The PDK used here is IHP SG13G2 with a modified .lib file: the timing, capacitance and power values were changed, while the .lef, .gds and wire RC files are unchanged. All results below are for the modified .lib, and differ from what the original PDK gives.

**src/rtl/icache.sv**
```systemverilog
// Direct-mapped instruction cache with one-word lines and a single outstanding refill.
// Line storage is present only when ICACHE_EN is defined; otherwise every fetch is served by memory.
module icache #(
  parameter int INDEX_BITS = 6
) (
  input  logic        clk,
  input  logic        rst,
  input  logic        ena,
  input  logic        in_clear,
  input  logic        in_fetcher_ena,
  input  logic [31:0] in_fetcher_addr,
  output logic        out_fetcher_ok,
  output logic [31:0] out_fetcher_inst,
  output logic        out_mem_ena,
  output logic [31:0] out_mem_addr,
  input  logic        in_mem_ok,
  input  logic [31:0] in_mem_data
);

  typedef enum logic {
    IDLE      = 1'b0,
    MISS_WAIT = 1'b1
  } state_t;

  state_t      r_state;
  state_t      w_state_next;
  logic        r_ok;
  logic        w_ok_next;
  logic [31:0] r_inst;
  logic [31:0] w_inst_next;
  logic        r_mem_ena;
  logic        w_mem_ena_next;
  logic [31:0] r_mem_addr;
  logic [31:0] w_mem_addr_next;
  logic        w_fill;
  logic        w_hit;
  logic [31:0] w_hit_data;
  logic        w_unused;

`ifdef ICACHE_EN
  localparam int LINES    = 1 << INDEX_BITS;
  localparam int TAG_BITS = 16 - INDEX_BITS;

  logic [31:0]           r_data [LINES];
  logic [TAG_BITS-1:0]   r_tag  [LINES];
  logic [LINES-1:0]      r_valid;
  logic [INDEX_BITS-1:0] w_rd_index;
  logic [TAG_BITS-1:0]   w_rd_tag;
  logic [INDEX_BITS-1:0] w_wr_index;
  logic [TAG_BITS-1:0]   w_wr_tag;

  assign w_rd_index = in_fetcher_addr[INDEX_BITS+1:2];
  assign w_rd_tag   = in_fetcher_addr[17:INDEX_BITS+2];
  // The refill line is addressed from the latched miss address, not the live fetch address.
  assign w_wr_index = r_mem_addr[INDEX_BITS+1:2];
  assign w_wr_tag   = r_mem_addr[17:INDEX_BITS+2];
  assign w_hit      = r_valid[w_rd_index] && (r_tag[w_rd_index] == w_rd_tag);
  assign w_hit_data = r_data[w_rd_index];
  assign w_unused   = &{1'b0, in_fetcher_addr[1:0]};

  always_ff @(posedge clk or posedge rst) begin
    if (rst) begin
      r_valid <= '0;
    end else if (ena && w_fill) begin
      r_valid[w_wr_index] <= 1'b1;
    end
  end

  always_ff @(posedge clk) begin
    if (ena && w_fill) begin
      r_data[w_wr_index] <= in_mem_data;
      r_tag[w_wr_index]  <= w_wr_tag;
    end
  end
`else
  assign w_hit      = 1'b0;
  assign w_hit_data = '0;
  assign w_unused   = &{1'b0, in_fetcher_addr[1:0], w_fill};
`endif

  // Clear overrides everything, including a refill arriving in the same cycle.
  always_comb begin
    w_state_next    = r_state;
    w_ok_next       = 1'b0;
    w_inst_next     = r_inst;
    w_mem_ena_next  = r_mem_ena;
    w_mem_addr_next = r_mem_addr;
    w_fill          = 1'b0;
    if (in_clear) begin
      w_state_next   = IDLE;
      w_mem_ena_next = 1'b0;
    end else begin
      case (r_state)
        IDLE: begin
          if (in_fetcher_ena && !r_ok) begin
            if (w_hit) begin
              w_ok_next   = 1'b1;
              w_inst_next = w_hit_data;
            end else begin
              w_state_next    = MISS_WAIT;
              w_mem_ena_next  = 1'b1;
              w_mem_addr_next = {in_fetcher_addr[31:2], 2'b00};
            end
          end
        end
        MISS_WAIT: begin
          if (in_mem_ok) begin
            w_fill         = 1'b1;
            w_state_next   = IDLE;
            w_mem_ena_next = 1'b0;
            w_ok_next      = 1'b1;
            w_inst_next    = in_mem_data;
          end
        end
        default: w_state_next = IDLE;
      endcase
    end
  end

  always_ff @(posedge clk or posedge rst) begin
    if (rst) begin
      r_state    <= IDLE;
      r_ok       <= 1'b0;
      r_inst     <= '0;
      r_mem_ena  <= 1'b0;
      r_mem_addr <= '0;
    end else if (ena) begin
      r_state    <= w_state_next;
      r_ok       <= w_ok_next;
      r_inst     <= w_inst_next;
      r_mem_ena  <= w_mem_ena_next;
      r_mem_addr <= w_mem_addr_next;
    end
  end

  assign out_fetcher_ok   = r_ok;
  assign out_fetcher_inst = r_inst;
  assign out_mem_ena      = r_mem_ena;
  assign out_mem_addr     = r_mem_addr;

endmodule

```
**config.mk**
```make
export PLATFORM = ihp-sg13g2
export DESIGN_NAME = icache
export DESIGN_NICKNAME = d
export VERILOG_FILES = /design/src/rtl/icache.sv
export SDC_FILE = /design/constraint.sdc
export NUM_CORES = 1
export LEC_CHECK = 0
export BUFFER_PORTS_ARGS = -buffer_cell sg13g2_buf_2
export CELL_PAD_IN_SITES_DETAIL_PLACEMENT = 2
export CELL_PAD_IN_SITES_GLOBAL_PLACEMENT = 2
export CORE_UTILIZATION = 32
export DETAILED_ROUTE_END_ITERATION = 16
export LIB_FILES = /design/modified/sg13g2_stdcell_typ_1p20V_25C.lib
export PLACE_DENSITY = 0.89
export SYNTH_ARGS = -nofsm -noshare
export SYNTH_HDL_FRONTEND = slang
export SYNTH_SLANG_ARGS = --single-unit
```
**constraint.sdc**
```tcl
create_clock -name clk -period 2.3 [get_ports clk]
set_clock_uncertainty 0.1 [all_clocks]
set_input_delay 0.46 -clock clk [delete_from_list [all_inputs] [get_ports clk]]
set_output_delay 0.46 -clock clk [all_outputs]
set_load 0.01 [all_outputs]
```
**ihp-sg13g2_excerpts/config.mk**
```make
# From ihp-sg13g2/config.mk (excerpt)
# The design's config.mk overrides what is set with ?=.
export DONT_USE_CELLS += \
sg13g2_lgcp_1 \
sg13g2_sighold \
sg13g2_slgcp_1 \
sg13g2_dfrbp_2
export MIN_ROUTING_LAYER    ?= Metal2
export MAX_ROUTING_LAYER    ?= Metal5
```
**ihp-sg13g2_excerpts/tech.lef**
```lef
# From ihp-sg13g2/lef/sg13g2_tech.lef (excerpt)
LAYER Metal2
  TYPE ROUTING ;
  DIRECTION VERTICAL ;
  PITCH 0.48 ;
  WIDTH 0.20 ;
END Metal2
LAYER Metal3
  TYPE ROUTING ;
  DIRECTION HORIZONTAL ;
  PITCH 0.42 ;
  WIDTH 0.20 ;
END Metal3
LAYER Metal4
  TYPE ROUTING ;
  DIRECTION VERTICAL ;
  PITCH 0.48 ;
  WIDTH 0.20 ;
END Metal4
LAYER Metal5
  TYPE ROUTING ;
  DIRECTION HORIZONTAL ;
  PITCH 0.42 ;
  WIDTH 0.20 ;
END Metal5
# From ihp-sg13g2/lef/sg13g2_stdcell.lef (excerpt)
SITE CoreSite
  CLASS CORE ;
  SIZE 0.48 BY 3.78 ;
END CoreSite
```
**ihp-sg13g2_excerpts/setRC.tcl**
```tcl
# From ihp-sg13g2/setRC.tcl (excerpt)
# Resistance in kohm and capacitance in pF, per um of wire. Final timing uses extracted values instead.
set_layer_rc -layer Metal2 -resistance 2.53519E-03 -capacitance 1.69121E-04
set_layer_rc -layer Metal3 -resistance 1.54329E-03 -capacitance 1.82832E-04
set_layer_rc -layer Metal4 -resistance 6.31424E-04 -capacitance 1.66454E-04
set_layer_rc -layer Metal5 -resistance 6.84051E-04 -capacitance 8.57431E-05
set_wire_rc -signal -resistance 2.07259E-03 -capacitance 1.73072E-04
set_wire_rc -clock -resistance 2.48603E-03 -capacitance 1.44812E-04
```
**ihp-sg13g2_excerpts/modified/cells.lib**
```liberty
/* modified .lib (not the original values) */
/* An excerpt, not the whole library; the values are the modified ones that the flow read. It holds,
   for a selection of cell families, the type with the most instances after synthesis (run 1). It
   also covers part of the worst setup path after layout (run 1). Delay tables are given for some
   arcs of that path, cut to the rows and columns near its slews and loads. Where several tables fit
   an arc's edges, the slowest sets its delay; tables that set no delay on this path are left out.
   Further tables are examples, with their first few index points only. Everything else is left out.
   */
/* /design/modified/sg13g2_stdcell_typ_1p20V_25C.lib (modified) */
library (sg13g2_stdcell_typ_1p20V_25C) {
  delay_model : table_lookup;
  capacitive_load_unit (1,pf);
  leakage_power_unit : "1pW";
  time_unit : "1ns";
  voltage_unit : "1V";
  nom_voltage : 1.2;
  power_lut_template (POWER_7x7ds1) {
    variable_1 : input_transition_time;
    variable_2 : total_output_net_capacitance;
  }
  lu_table_template (TIMING_DELAY_7x7ds1) {
    variable_1 : input_net_transition;
    variable_2 : total_output_net_capacitance;
  }
  power_lut_template (passive_POWER_7x1ds1) {
    variable_1 : input_transition_time;
  }
  cell (sg13g2_a21o_1) {
    area : 12.7008;
    cell_leakage_power : 94.9776;
    pin (X) {
      direction : "output";
      function : "((A1*A2)+B1)";
      max_capacitance : 0.3;
      timing () {
        related_pin : "A1";
        timing_sense : positive_unate;
        timing_type : combinational;
        cell_rise (TIMING_DELAY_7x7ds1) {
          index_1 ("0.0186, 0.0966");
          index_2 ("0.001, 0.0234, 0.039");
          values ( \
            "0.0815764, 0.152975, 0.197428", \
            "0.117809, 0.189334, 0.233766" \
          );
        }
      }
    }
    pin (A1) {
      direction : "input";
      capacitance : 0.00304369;
    }
    pin (A2) {
      direction : "input";
      capacitance : 0.00314422;
    }
    pin (B1) {
      direction : "input";
      capacitance : 0.00294743;
    }
  }
  cell (sg13g2_buf_1) {
    area : 7.2576;
    pin (X) {
      direction : "output";
      function : "A";
      max_capacitance : 0.3;
      timing () {
        related_pin : "A";
        timing_sense : positive_unate;
        timing_type : combinational;
        cell_rise (TIMING_DELAY_7x7ds1) {
          index_1 ("0.0966, 0.174");
          index_2 ("0.0234, 0.039, 0.0648");
          values ( \
            "0.125352, 0.162015, 0.22234", \
            "0.143454, 0.180048, 0.240474" \
          );
        }
      }
    }
    pin (A) {
      direction : "input";
      capacitance : 0.00258026;
    }
  }
  cell (sg13g2_buf_2) {
    area : 9.072;
    pin (X) {
      direction : "output";
      function : "A";
      max_capacitance : 0.6;
      timing () {
        related_pin : "A";
        timing_sense : positive_unate;
        timing_type : combinational;
        cell_fall (TIMING_DELAY_7x7ds1) {
          index_1 ("0.0186, 0.0966");
          index_2 ("0.001, 0.0468, 0.078");
          values ( \
            "0.0512801, 0.102957, 0.132473", \
            "0.0817561, 0.134525, 0.164112" \
          );
        }
      }
    }
    pin (A) {
      direction : "input";
      capacitance : 0.00298596;
    }
  }
  cell (sg13g2_buf_8) {
    area : 23.5872;
    cell_leakage_power : 401.76;
    pin (X) {
      direction : "output";
      function : "A";
      max_capacitance : 2.4;
      internal_power () {
        related_pin : "A";
        rise_power (POWER_7x7ds1) {
          index_1 ("0.0186, 0.0966");
          index_2 ("0.001, 0.1872");
          values ( \
            "0.0313701, 0.0349579", \
            "0.0307522, 0.0332347" \
          );
        }
      }
    }
    pin (A) {
      direction : "input";
      capacitance : 0.00976499;
    }
  }
  cell (sg13g2_dfrbpq_1) {
    area : 48.9888;
    cell_leakage_power : 306.31;
    pin (Q) {
      direction : "output";
      function : "IQ";
      max_capacitance : 0.3;
      timing () {
        related_pin : "CLK";
        timing_sense : non_unate;
        timing_type : rising_edge;
        cell_rise (TIMING_DELAY_7x7ds1) {
          index_1 ("0.0186, 0.0966");
          index_2 ("0.001, 0.0234");
          values ( \
            "0.132865, 0.188323", \
            "0.164801, 0.220747" \
          );
        }
      }
    }
    pin (CLK) {
      direction : "input";
      capacitance : 0.00324053;
      internal_power () {
        rise_power (passive_POWER_7x1ds1) {
          index_1 ("0.0186, 0.0966");
          values ( \
            "0.00751182, 0.00724914" \
          );
        }
      }
    }
    pin (D) {
      direction : "input";
      capacitance : 0.00166096;
    }
    pin (RESET_B) {
      direction : "input";
      capacitance : 0.00595139;
    }
    ff (IQ,IQN) {
      clear : "RESET_B'";
      clocked_on : "CLK";
      next_state : "D";
    }
  }
  cell (sg13g2_inv_1) {
    area : 5.4432;
    cell_leakage_power : 55.4428;
    pin (Y) {
      direction : "output";
      function : "!(A)";
      max_capacitance : 0.3;
      timing () {
        related_pin : "A";
        timing_sense : negative_unate;
        timing_type : combinational;
        cell_rise (TIMING_DELAY_7x7ds1) {
          index_1 ("0.0186, 0.0966");
          index_2 ("0.001, 0.0234, 0.039");
          values ( \
            "0.0197421, 0.081501, 0.123012", \
            "0.0382401, 0.122284, 0.165448" \
          );
        }
      }
    }
    pin (A) {
      direction : "input";
      capacitance : 0.00326889;
    }
  }
  cell (sg13g2_mux2_1) {
    area : 18.144;
    cell_leakage_power : 266.046;
    pin (X) {
      direction : "output";
      function : "(!S*A0)+(S*A1)";
      max_capacitance : 0.3;
      timing () {
        related_pin : "S";
        timing_sense : negative_unate;
        timing_type : combinational;
        when : "(A0 * !A1)";
        cell_fall (TIMING_DELAY_7x7ds1) {
          index_1 ("0.0966, 0.174, 0.3294");
          index_2 ("0.001, 0.0234");
          values ( \
            "0.242509, 0.335576", \
            "0.272505, 0.365406", \
            "0.315533, 0.408566" \
          );
        }
      }
      internal_power () {
        related_pin : "S";
        rise_power (POWER_7x7ds1) {
          index_1 ("0.0186, 0.0966");
          index_2 ("0.001, 0.0234");
          values ( \
            "0.00735218, 0.00766047", \
            "0.0072782, 0.00757085" \
          );
        }
      }
    }
    pin (A0) {
      direction : "input";
      capacitance : 0.00305861;
    }
    pin (A1) {
      direction : "input";
      capacitance : 0.00317307;
    }
    pin (S) {
      direction : "input";
      capacitance : 0.00555534;
    }
  }
  cell (sg13g2_nand2b_1) {
    area : 9.072;
    cell_leakage_power : 83.6017;
    pin (Y) {
      direction : "output";
      function : "!(!A_N*B)";
      max_capacitance : 0.3;
    }
    pin (A_N) {
      direction : "input";
      capacitance : 0.00304936;
    }
    pin (B) {
      direction : "input";
      capacitance : 0.0041145;
    }
  }
  cell (sg13g2_nand2b_2) {
    area : 14.5152;
    pin (Y) {
      direction : "output";
      function : "!(!A_N*B)";
      max_capacitance : 0.6;
      timing () {
        related_pin : "A_N";
        timing_sense : positive_unate;
        timing_type : combinational;
        cell_fall (TIMING_DELAY_7x7ds1) {
          index_1 ("0.0186, 0.0966, 0.174");
          index_2 ("0.001, 0.0468");
          values ( \
            "0.0816872, 0.182586", \
            "0.118715, 0.219832", \
            "0.144083, 0.246444" \
          );
        }
      }
    }
    pin (A_N) {
      direction : "input";
      capacitance : 0.00299156;
    }
    pin (B) {
      direction : "input";
      capacitance : 0.0076373;
    }
  }
  cell (sg13g2_nor4_2) {
    area : 21.7728;
    cell_leakage_power : 141.67;
    pin (Y) {
      direction : "output";
      function : "!(A+B+C+D)";
      max_capacitance : 0.6;
      timing () {
        related_pin : "D";
        timing_sense : negative_unate;
        timing_type : combinational;
        cell_rise (TIMING_DELAY_7x7ds1) {
          index_1 ("0.0186, 0.0966, 0.174");
          index_2 ("0.001, 0.0468");
          values ( \
            "0.0628886, 0.343313", \
            "0.0874026, 0.369186", \
            "0.105454, 0.396764" \
          );
        }
      }
    }
    pin (A) {
      direction : "input";
      capacitance : 0.00708342;
    }
    pin (B) {
      direction : "input";
      capacitance : 0.00703211;
    }
    pin (C) {
      direction : "input";
      capacitance : 0.00697663;
    }
    pin (D) {
      direction : "input";
      capacitance : 0.00680678;
    }
  }
  cell (sg13g2_o21ai_1) {
    area : 9.072;
    cell_leakage_power : 125.374;
    pin (Y) {
      direction : "output";
      function : "!((A1+A2)*B1)";
      max_capacitance : 0.3;
      timing () {
        related_pin : "A1";
        timing_sense : negative_unate;
        timing_type : combinational;
        cell_rise (TIMING_DELAY_7x7ds1) {
          index_1 ("0.0186, 0.0966, 0.174");
          index_2 ("0.001, 0.0234, 0.039");
          values ( \
            "0.0554784, 0.18561, 0.274717", \
            "0.0791391, 0.212507, 0.301848", \
            "0.0945237, 0.235525, 0.325193" \
          );
        }
      }
    }
    pin (A1) {
      direction : "input";
      capacitance : 0.00424815;
    }
    pin (A2) {
      direction : "input";
      capacitance : 0.00420916;
    }
    pin (B1) {
      direction : "input";
      capacitance : 0.00404413;
    }
  }
  cell (sg13g2_tielo) {
    area : 7.2576;
    cell_leakage_power : 52.0632;
    pin (L_LO) {
      direction : "output";
      function : "0";
    }
  }
}
```
(results with the modified .lib)
**After elaboration in Yosys (flattened, before gate mapping)**

Cells that the tools add are included.

- Logic and storage cells: 28
- Bits in registers: 65
- Input port bits: 70

- Mux-type cells: 13
- Equal/unequal tests: 3
- Bitwise operators: 2
- Reductions and logical operators: 5

Operator list:

| cell | number |
|---|---|
| 32-bit 2-to-1 mux | 2 |
| 1-bit 2-to-1 mux | 8 |
| 4-bit AND reduction | 2 |
| 3-bit inequality test, second input constant | 2 |
| 1-bit case mux with 2 select lines | 3 |
| 3-bit AND reduction | 1 |
| 2-bit inequality test, second input constant | 1 |
| 1-bit NOT | 2 |
| 1-bit logical AND | 1 |
| 1-bit zero test | 1 |

**Logic depth before layout (Yosys ltp)**

Gate-level depths: netlist (run 1).

- Depth after elaboration: 5
- Gate-level depth with buffers: 4

**Worst setup path after synthesis (run 1)**

Ideal clock, no wire load.

- Path kind: input to register
- From: input port in_clear
- To: register r_mem_addr[10], in the netlist out_mem_addr[10]
- Stages: 4
- Data required time: 2.092 ns
- Library setup time: 0.108 ns
- Slack: 0.835 ns
- Data arrival time: 1.257 ns
- Cell sequence: nand2b_2 nor4_2 buf_8 mux2_1

- Word-level cells in the longest chain between the ends: 2

RTL lines:

| element | RTL line | source |
|---|---|---|
| from (decl) | 9 | `input logic in_clear,` |
| 1-bit NOT (no line) | -- |  |
| 4-bit AND reduction (no line) | -- |  |
| to (signal assigned) | 132 | `r_mem_addr <= w_mem_addr_next;` |
| to (decl) | 33 | `logic [31:0] r_mem_addr;` |

No other way between the ends.
A chain may end at the register's enable or synchronous reset.

**Final worst setup path (run 1)**

- From: input port in_clear
- To: register r_mem_addr[19], in the netlist out_mem_addr[19]

Same word-level chain as after synthesis.

**Cells and area after synthesis (run 1), for the excerpt's cell types**

Cells by type:

| cell | number | area (sq um) |
|---|---|---|
| dfrbpq_1 | 65 | 3184.3 |
| mux2_1 | 62 | 1124.9 |
| buf_8 | 3 | 70.8 |
| buf_2 | 3 | 27.2 |
| a21o_1 | 2 | 25.4 |
| nand2b_1 | 2 | 18.1 |
| o21ai_1 | 2 | 18.1 |
| buf_1 | 2 | 14.5 |
| inv_1 | 2 | 10.9 |
| nor4_2 | 1 | 21.8 |
| nand2b_2 | 1 | 14.5 |
| tielo | 1 | 7.3 |
| types not in the excerpt (3) | 3 | 23.6 |
| total | 149 | 4561.4 |

**Cell delays on the worst setup path of the routed design (run 1)**

Extracted parasitics: loads include the wires, and delays are computed at the effective capacitance, not at the whole load.

- Path kind: input to register
- Arrival at the input port: 0.4600 ns

Arcs:

| cell | arc | edges | wire delay to the input (ns) | slew at the input (ns) | load (pF) | cell delay (ns) | arrival at the output (ns) |
|---|---|---|---|---|---|---|---|
| buf_2 | A->X | fall->fall | 0.0000 | 0.0001 | 0.0144 | 0.0590 | 0.5190 |
| nand2b_2 | A_N->Y | fall->fall | 0.0002 | 0.0281 | 0.0176 | 0.1227 | 0.6419 |
| nor4_2 | D->Y | fall->rise | 0.0002 | 0.0652 | 0.0039 | 0.0954 | 0.7374 |
| buf_1 | A->X | rise->rise | 0.0000 | 0.0995 | 0.0432 | 0.1719 | 0.9093 |
| buf_1 | A->X | rise->rise | 0.0006 | 0.1520 | 0.0280 | 0.1489 | 1.0589 |
| buf_1 | A->X | rise->rise | 0.0001 | 0.1011 | 0.0427 | 0.1712 | 1.2302 |
| mux2_1 | S->X | rise->fall | 0.0009 | 0.1502 | 0.0036 | 0.2741 | 1.5051 |

- Data arrival time: 1.5052 ns
- Data required time: 2.3783 ns
- Slack: 0.8731 ns

(results with the modified .lib)
==> metrics, run 1 <==
outcome complete, but fails checks; failing checks max-fanout violations; DRC 0; Critical Path End Type flop; R2R depth 5; total CTS buffers 17; post-synthesis cell area about 0.0046 mm2; final period utilization 62.0%; Row Count 31; first-pass GRT wire length 16000 um; Die H about 150 um; gr usage total 6.19%; CORE AREA 0.0139 mm2; FF-to-FF Start r_state; post-detail-place hpwl 8900 um; Routed Wire Length 10800 um; vias per cell between 5 and 6; proportion of layout cells with a drive suffix above 1 roughly half; number of diodes 0; Slew Viols, Final 0; I/O pin count approximately 140; PortBufs 131; max-fanout violation count 1; power per cell area between 400 and 500 mW/mm2; Hold WS 0.186 ns; RR Endpoint out_mem_addr[19]; Metal4 Wirelength 19 um; Final WS setup 0.873 ns; Max Root-Sink Buffers 2; Die ar. approximately 0.024 mm2; CTS clk-pin slew, worst paths 0.03 ns; flops & latches, synth 65; r2r setup slk 1.00 ns; Max-slew headroom 86.9%; commonest non-fill, non-tap cells in the layout buf_2, dfrbpq_1, mux2_1, inv_1, buf_8; Leak 447 nW; final hold violation count 0; most common cell after layout, fill and taps aside buf_2; GPL Wtd Cong 0.527; PostCTS Resize Cnt 0; RSZ-0062 raised after global routing no; TNS Setup 0 ns; Max FO, Critical Path 7; Remaining Overflow, GRT 0; WL Metal2 around 6700 um; post-route minimum period 1.43 ns; Crit path arrival time between 1.5 and 2 ns; CTS H-tree depth 4; Hold-fix buffers, CTS 0; syn avg cell area 30.6 um2; Initial Util 32.7%; Area Growth Syn to Fin 37.7%; root buffer cell buf_4; worst hold start out_mem_ena; Num Clock Sinks 65; Worst EP required approximately 2.4 ns; via count between 1500 and 2000; initial antenna violation count 0; MaxCap Viol Count 0; vias in the first global route a little over 2000; postcts setup bufs 0; clock latency on the worst-skew pair 0.28 ns; Metal3 wire length 4130 um; WHS Path Cells 1; Synth cell types 15; fin area 0.00628 mm2; Synthesis Warnings 1; DR WL/cell 33.3 um; CP Class in -> reg; overall power 2.85 mW; cells after synthesis 149; die width 154 um; worst slew pin tran 0.329 ns; CTS tree built; Post-DRT Antenna Nets 0; Layout fillers ~860; Worst VDD drop 0.00356 V; First-pass DRT Iterations 4; layout net count around 380; hold endpoint out_mem_ena; DRT iter0 DRCs 56; Post-Place Setup Slack 0.559 ns; Max Clock Freq 701 MHz; Tapcells 0; Setup crit start kind input port; Hold Crit Class reg -> reg; sequential fraction of the synthesis area 69.8%; largest net degree at the start of global routing 17; Post-Place Cell Area 0.00581 mm2; final setup vio count 0
## per-layer routing
metal / global-route usage (%) / share of wire (%) / up-vias
Metal5: 0 / 0 / -
Metal4: 0 / 0.18 / 0
Metal3: 8.79 / 38 / 6
Metal2: 16.9 / 62 / 813
Metal1: - / - / 920
## Yosys cell counts
cell | count | area [um2]
nand2_1 | 1 | 7.26
buf_8 | 3 | 70.8
a21o_1 | 2 | 25.4
mux2_1 | 62 | 1120
nor2_1 | 1 | 7.26
dfrbpq_1 | 65 | 3180
buf_2 | 3 | 27.2
a21oi_1 | 1 | 9.07
nand2b_1 | 2 | 18.1
nor4_2 | 1 | 21.8
tielo | 1 | 7.26
buf_1 | 2 | 14.5
o21ai_1 | 2 | 18.1
inv_1 | 2 | 10.9
nand2b_2 | 1 | 14.5
## layout make-up
class / instances / area (um2) / share of cell area, %
Inverter: 2 / 10.9 / 0.173
Multi-Input combinational cell: 73 / 1250 / 19.8
Clock buffer: 17 / 392 / 6.24
Timing Repair Buffer: 152 / 1350 / 21.5
Clock inverter: 15 / 81.6 / 1.30
Tie cell: 2 / 14.5 / 0.231
Sequential cell: 65 / 3180 / 50.7
## critical path, stage by stage
cell and delay (ns):
buf_2 0.06, nand2b_2 0.12, nor4_2 0.10, buf_1 0.17, buf_1 0.15, buf_1 0.17
mux2_1 0.27
## where the power goes
part | total [mW] | internal, mW | switching (mW)
Sequential | 1.46 | 1.34 | 0.118
Clock | 0.826 | 0.462 | 0.363
Combinational | 0.562 | 0.298 | 0.264
## logic make-up (layout without fill, tap and decap cells)
group           Yosys count  count (layout)  synth area share [%]
compound gates            5               5                  1.15
buf+inv                  10             186                  2.70
flops                    65              65                  69.8
mux                      62              62                  24.7
other cells               1               2                 0.159
simple gates              6               6                  1.51
## worst max path at each step
stage,start,end,cells after the start
floorplan,rst,out_fetcher_inst[0],1
global placement,in_clear,out_mem_addr[20],7
detailed placement,in_clear,out_mem_addr[19],7
CTS,in_clear,out_mem_addr[19],7
global route,in_clear,out_mem_addr[19],7
finish,in_clear,out_mem_addr[19],7
## sequential cells by signal (all words and copies together), names as in the netlist
register / cells
out_fetcher_ok: 1
out_fetcher_inst: 32
out_mem_ena: 1
r_state: 1
out_mem_addr: 30
## through the flow
stage / cells / utilization, %
finish: 326 / 45.0
CTS: 326 / 45.0
global route: 326 / 45.0
detailed placement: 294 / 41.6
floorplan: 150 / -
global placement: 294 / 41.6
(Power assumes the default switching activity.)
==> run 2: changes to the inputs <==
--- a/config.mk
+++ b/config.mk
@@ -8,10 +8,10 @@
 export BUFFER_PORTS_ARGS = -buffer_cell sg13g2_buf_2
 export CELL_PAD_IN_SITES_DETAIL_PLACEMENT = 2
 export CELL_PAD_IN_SITES_GLOBAL_PLACEMENT = 2
-export CORE_UTILIZATION = 32
+export CORE_UTILIZATION = 29
 export DETAILED_ROUTE_END_ITERATION = 16
 export LIB_FILES = /design/modified/sg13g2_stdcell_typ_1p20V_25C.lib
-export PLACE_DENSITY = 0.89
+export PLACE_DENSITY = 0.85
 export SYNTH_ARGS = -nofsm -noshare
 export SYNTH_HDL_FRONTEND = slang
 export SYNTH_SLANG_ARGS = --single-unit
==> constraint.sdc (replaced) <==
create_clock -name clk -period 1.3 [get_ports clk]
set_clock_uncertainty 0.1 [all_clocks]
set_input_delay 0.26 -clock clk [delete_from_list [all_inputs] [get_ports clk]]
set_output_delay 0.26 -clock clk [all_outputs]
set_load 0.01 [all_outputs]
(results with the modified .lib)
==> metrics, run 2 (same netlist as run 1, synthesis figures left out) <==
Worst VDD drop 0.00723 V; Die H 160 um; Metal4 Wirelength 2 um; PostCTS Resize Cnt 0; Max FO, Critical Path 6; DR WL/cell 32.6 um; Setup crit start kind flop; DRT iter0 DRCs 69; Row Count 32; root buffer cell buf_4; power per cell area between 700 and 800 mW/mm2; max-fanout violation count 1; First-pass DRT Iterations 3; WL Metal2 6150 um; Leak around 510 nW; gr usage total 5.71%; Critical path destination out_mem_addr[5]; fin area 0.00641 mm2; PortBufs around 130; RR Endpoint out_mem_addr[5]; Routed Wire Length 10700 um; Worst EP required 1.37 ns; Post-DRT Antenna Nets 0; postcts setup bufs 0; CP Class reg -> reg; final period utilization 83.3%; MaxCap Viol Count 0; Hold Crit Class in -> reg; Max Clock Freq 923 MHz; die width 160 um; Remaining Overflow, GRT 0; I/O pin count 136; commonest non-fill, non-tap cells in the layout buf_2, dfrbpq_1, mux2_1, buf_8, inv_1; Max-slew headroom about nine tenths; Metal3 wire length 4550 um; Initial Util between 30% and 40%; delay of the slowest critical-path stage 0.24 ns; vias in the first global route ~2000; CORE AREA 0.0151 mm2; CTS clk-pin slew, worst paths 0.03 ns; DRC 0; R2R depth 4; first-pass GRT wire length 15600 um; largest net degree at the start of global routing 17; Post-Place Cell Area 0.00594 mm2; CP max stage cell mux2_1; GPL Wtd Cong 0.550; via count 1742; Die ar. between 0.02 and 0.03 mm2; Max Root-Sink Buffers 2; final setup vio count 0; vias per cell 5.31; most common cell after layout, fill and taps aside buf_2; Tapcells 0; overall power ~5 mW; worst-path cell chain nor4_2, buf_8, buf_4, mux2_1; initial antenna violation count 0; r2r setup slk 0.22 ns; Slew Viols, Final 0; max reg flops 32; Crit path arrival time 1.16 ns; proportion of layout cells with a drive suffix above 1 50.3%; Setup crit start r_state; post-route minimum period 1.08 ns; worst slew pin tran 0.208 ns; FF-to-FF Start r_state; CTS tree built; worst hold start in_mem_ok; number of diodes 0; Area Growth Syn to Fin 40.5%; Layout fillers 933; Num Clock Sinks 65; failing checks max-fanout violations; CTS H-tree depth 4; Hold-fix buffers, CTS 0; RSZ-0062 raised after global routing no; outcome complete, but fails checks; TNS Setup 0 ns; post-detail-place hpwl 8660 um; clock latency on the worst-skew pair 0.28 ns; layout net count 385; total CTS buffers 17; final hold violation count 0; Critical Path End Type flop
[run 2: worst max-delay path, delay by kind of cell, from the launching register on]
kind	cells	cell delay (ns)
flops	1	0.18
buf+inv	2	0.22
simple gates	1	0.23
mux	1	0.24
[run 2: worst min path at each step]
stage	endpoint	depth (start not counted)
global route	out_mem_addr[26]	2
floorplan	out_fetcher_ok	2
finish	out_fetcher_ok	3
detailed placement	out_mem_ena	1
CTS	out_fetcher_ok	3
global placement	out_fetcher_ok	2
[run 2: routing by layer]
layer / GRT usage (%) / share of wire, % / vias up
Metal1: - / - / 919
Metal2: 14.7 / 57 / 821
Metal3: 8.84 / 42 / 2
Metal4: 0 / 0.019 / 0
Metal5: 0 / 0 / -
[run 2: report_power, final]
| group | total (mW) | internal, mW | switching [mW] |
|---|---|---|---|
| combinational | 1.00 | 0.541 | 0.461 |
| clock | 1.48 | 0.818 | 0.659 |
| sequential | 2.58 | 2.37 | 0.205 |
[run 2: layout make-up]
type,count,area (um2),area share (%)
sequential,65,3180,49.7
clock inverter,15,81.6,1.27
clock buffer,17,392,6.11
timing repair buffer,154,1480,23.1
inverter,2,12.7,0.198
tie,2,14.5,0.226
multi-input combinational,73,1250,19.4
[run 2: stage by stage]
step | hold WS [ns] | std cells | util, % | worst slack [ns]
finish | 0.0681 | 328 | 42.5 | 0.217
global route | 0.0365 | 328 | 42.5 | 0.143
CTS | 0.0563 | 328 | 42.5 | 0.211
detailed placement | 0.176 | 296 | 39.3 | 0.00740
global placement | 0.173 | 296 | 39.3 | 0.0426
floorplan | 0.177 | 150 | - | 0.0351
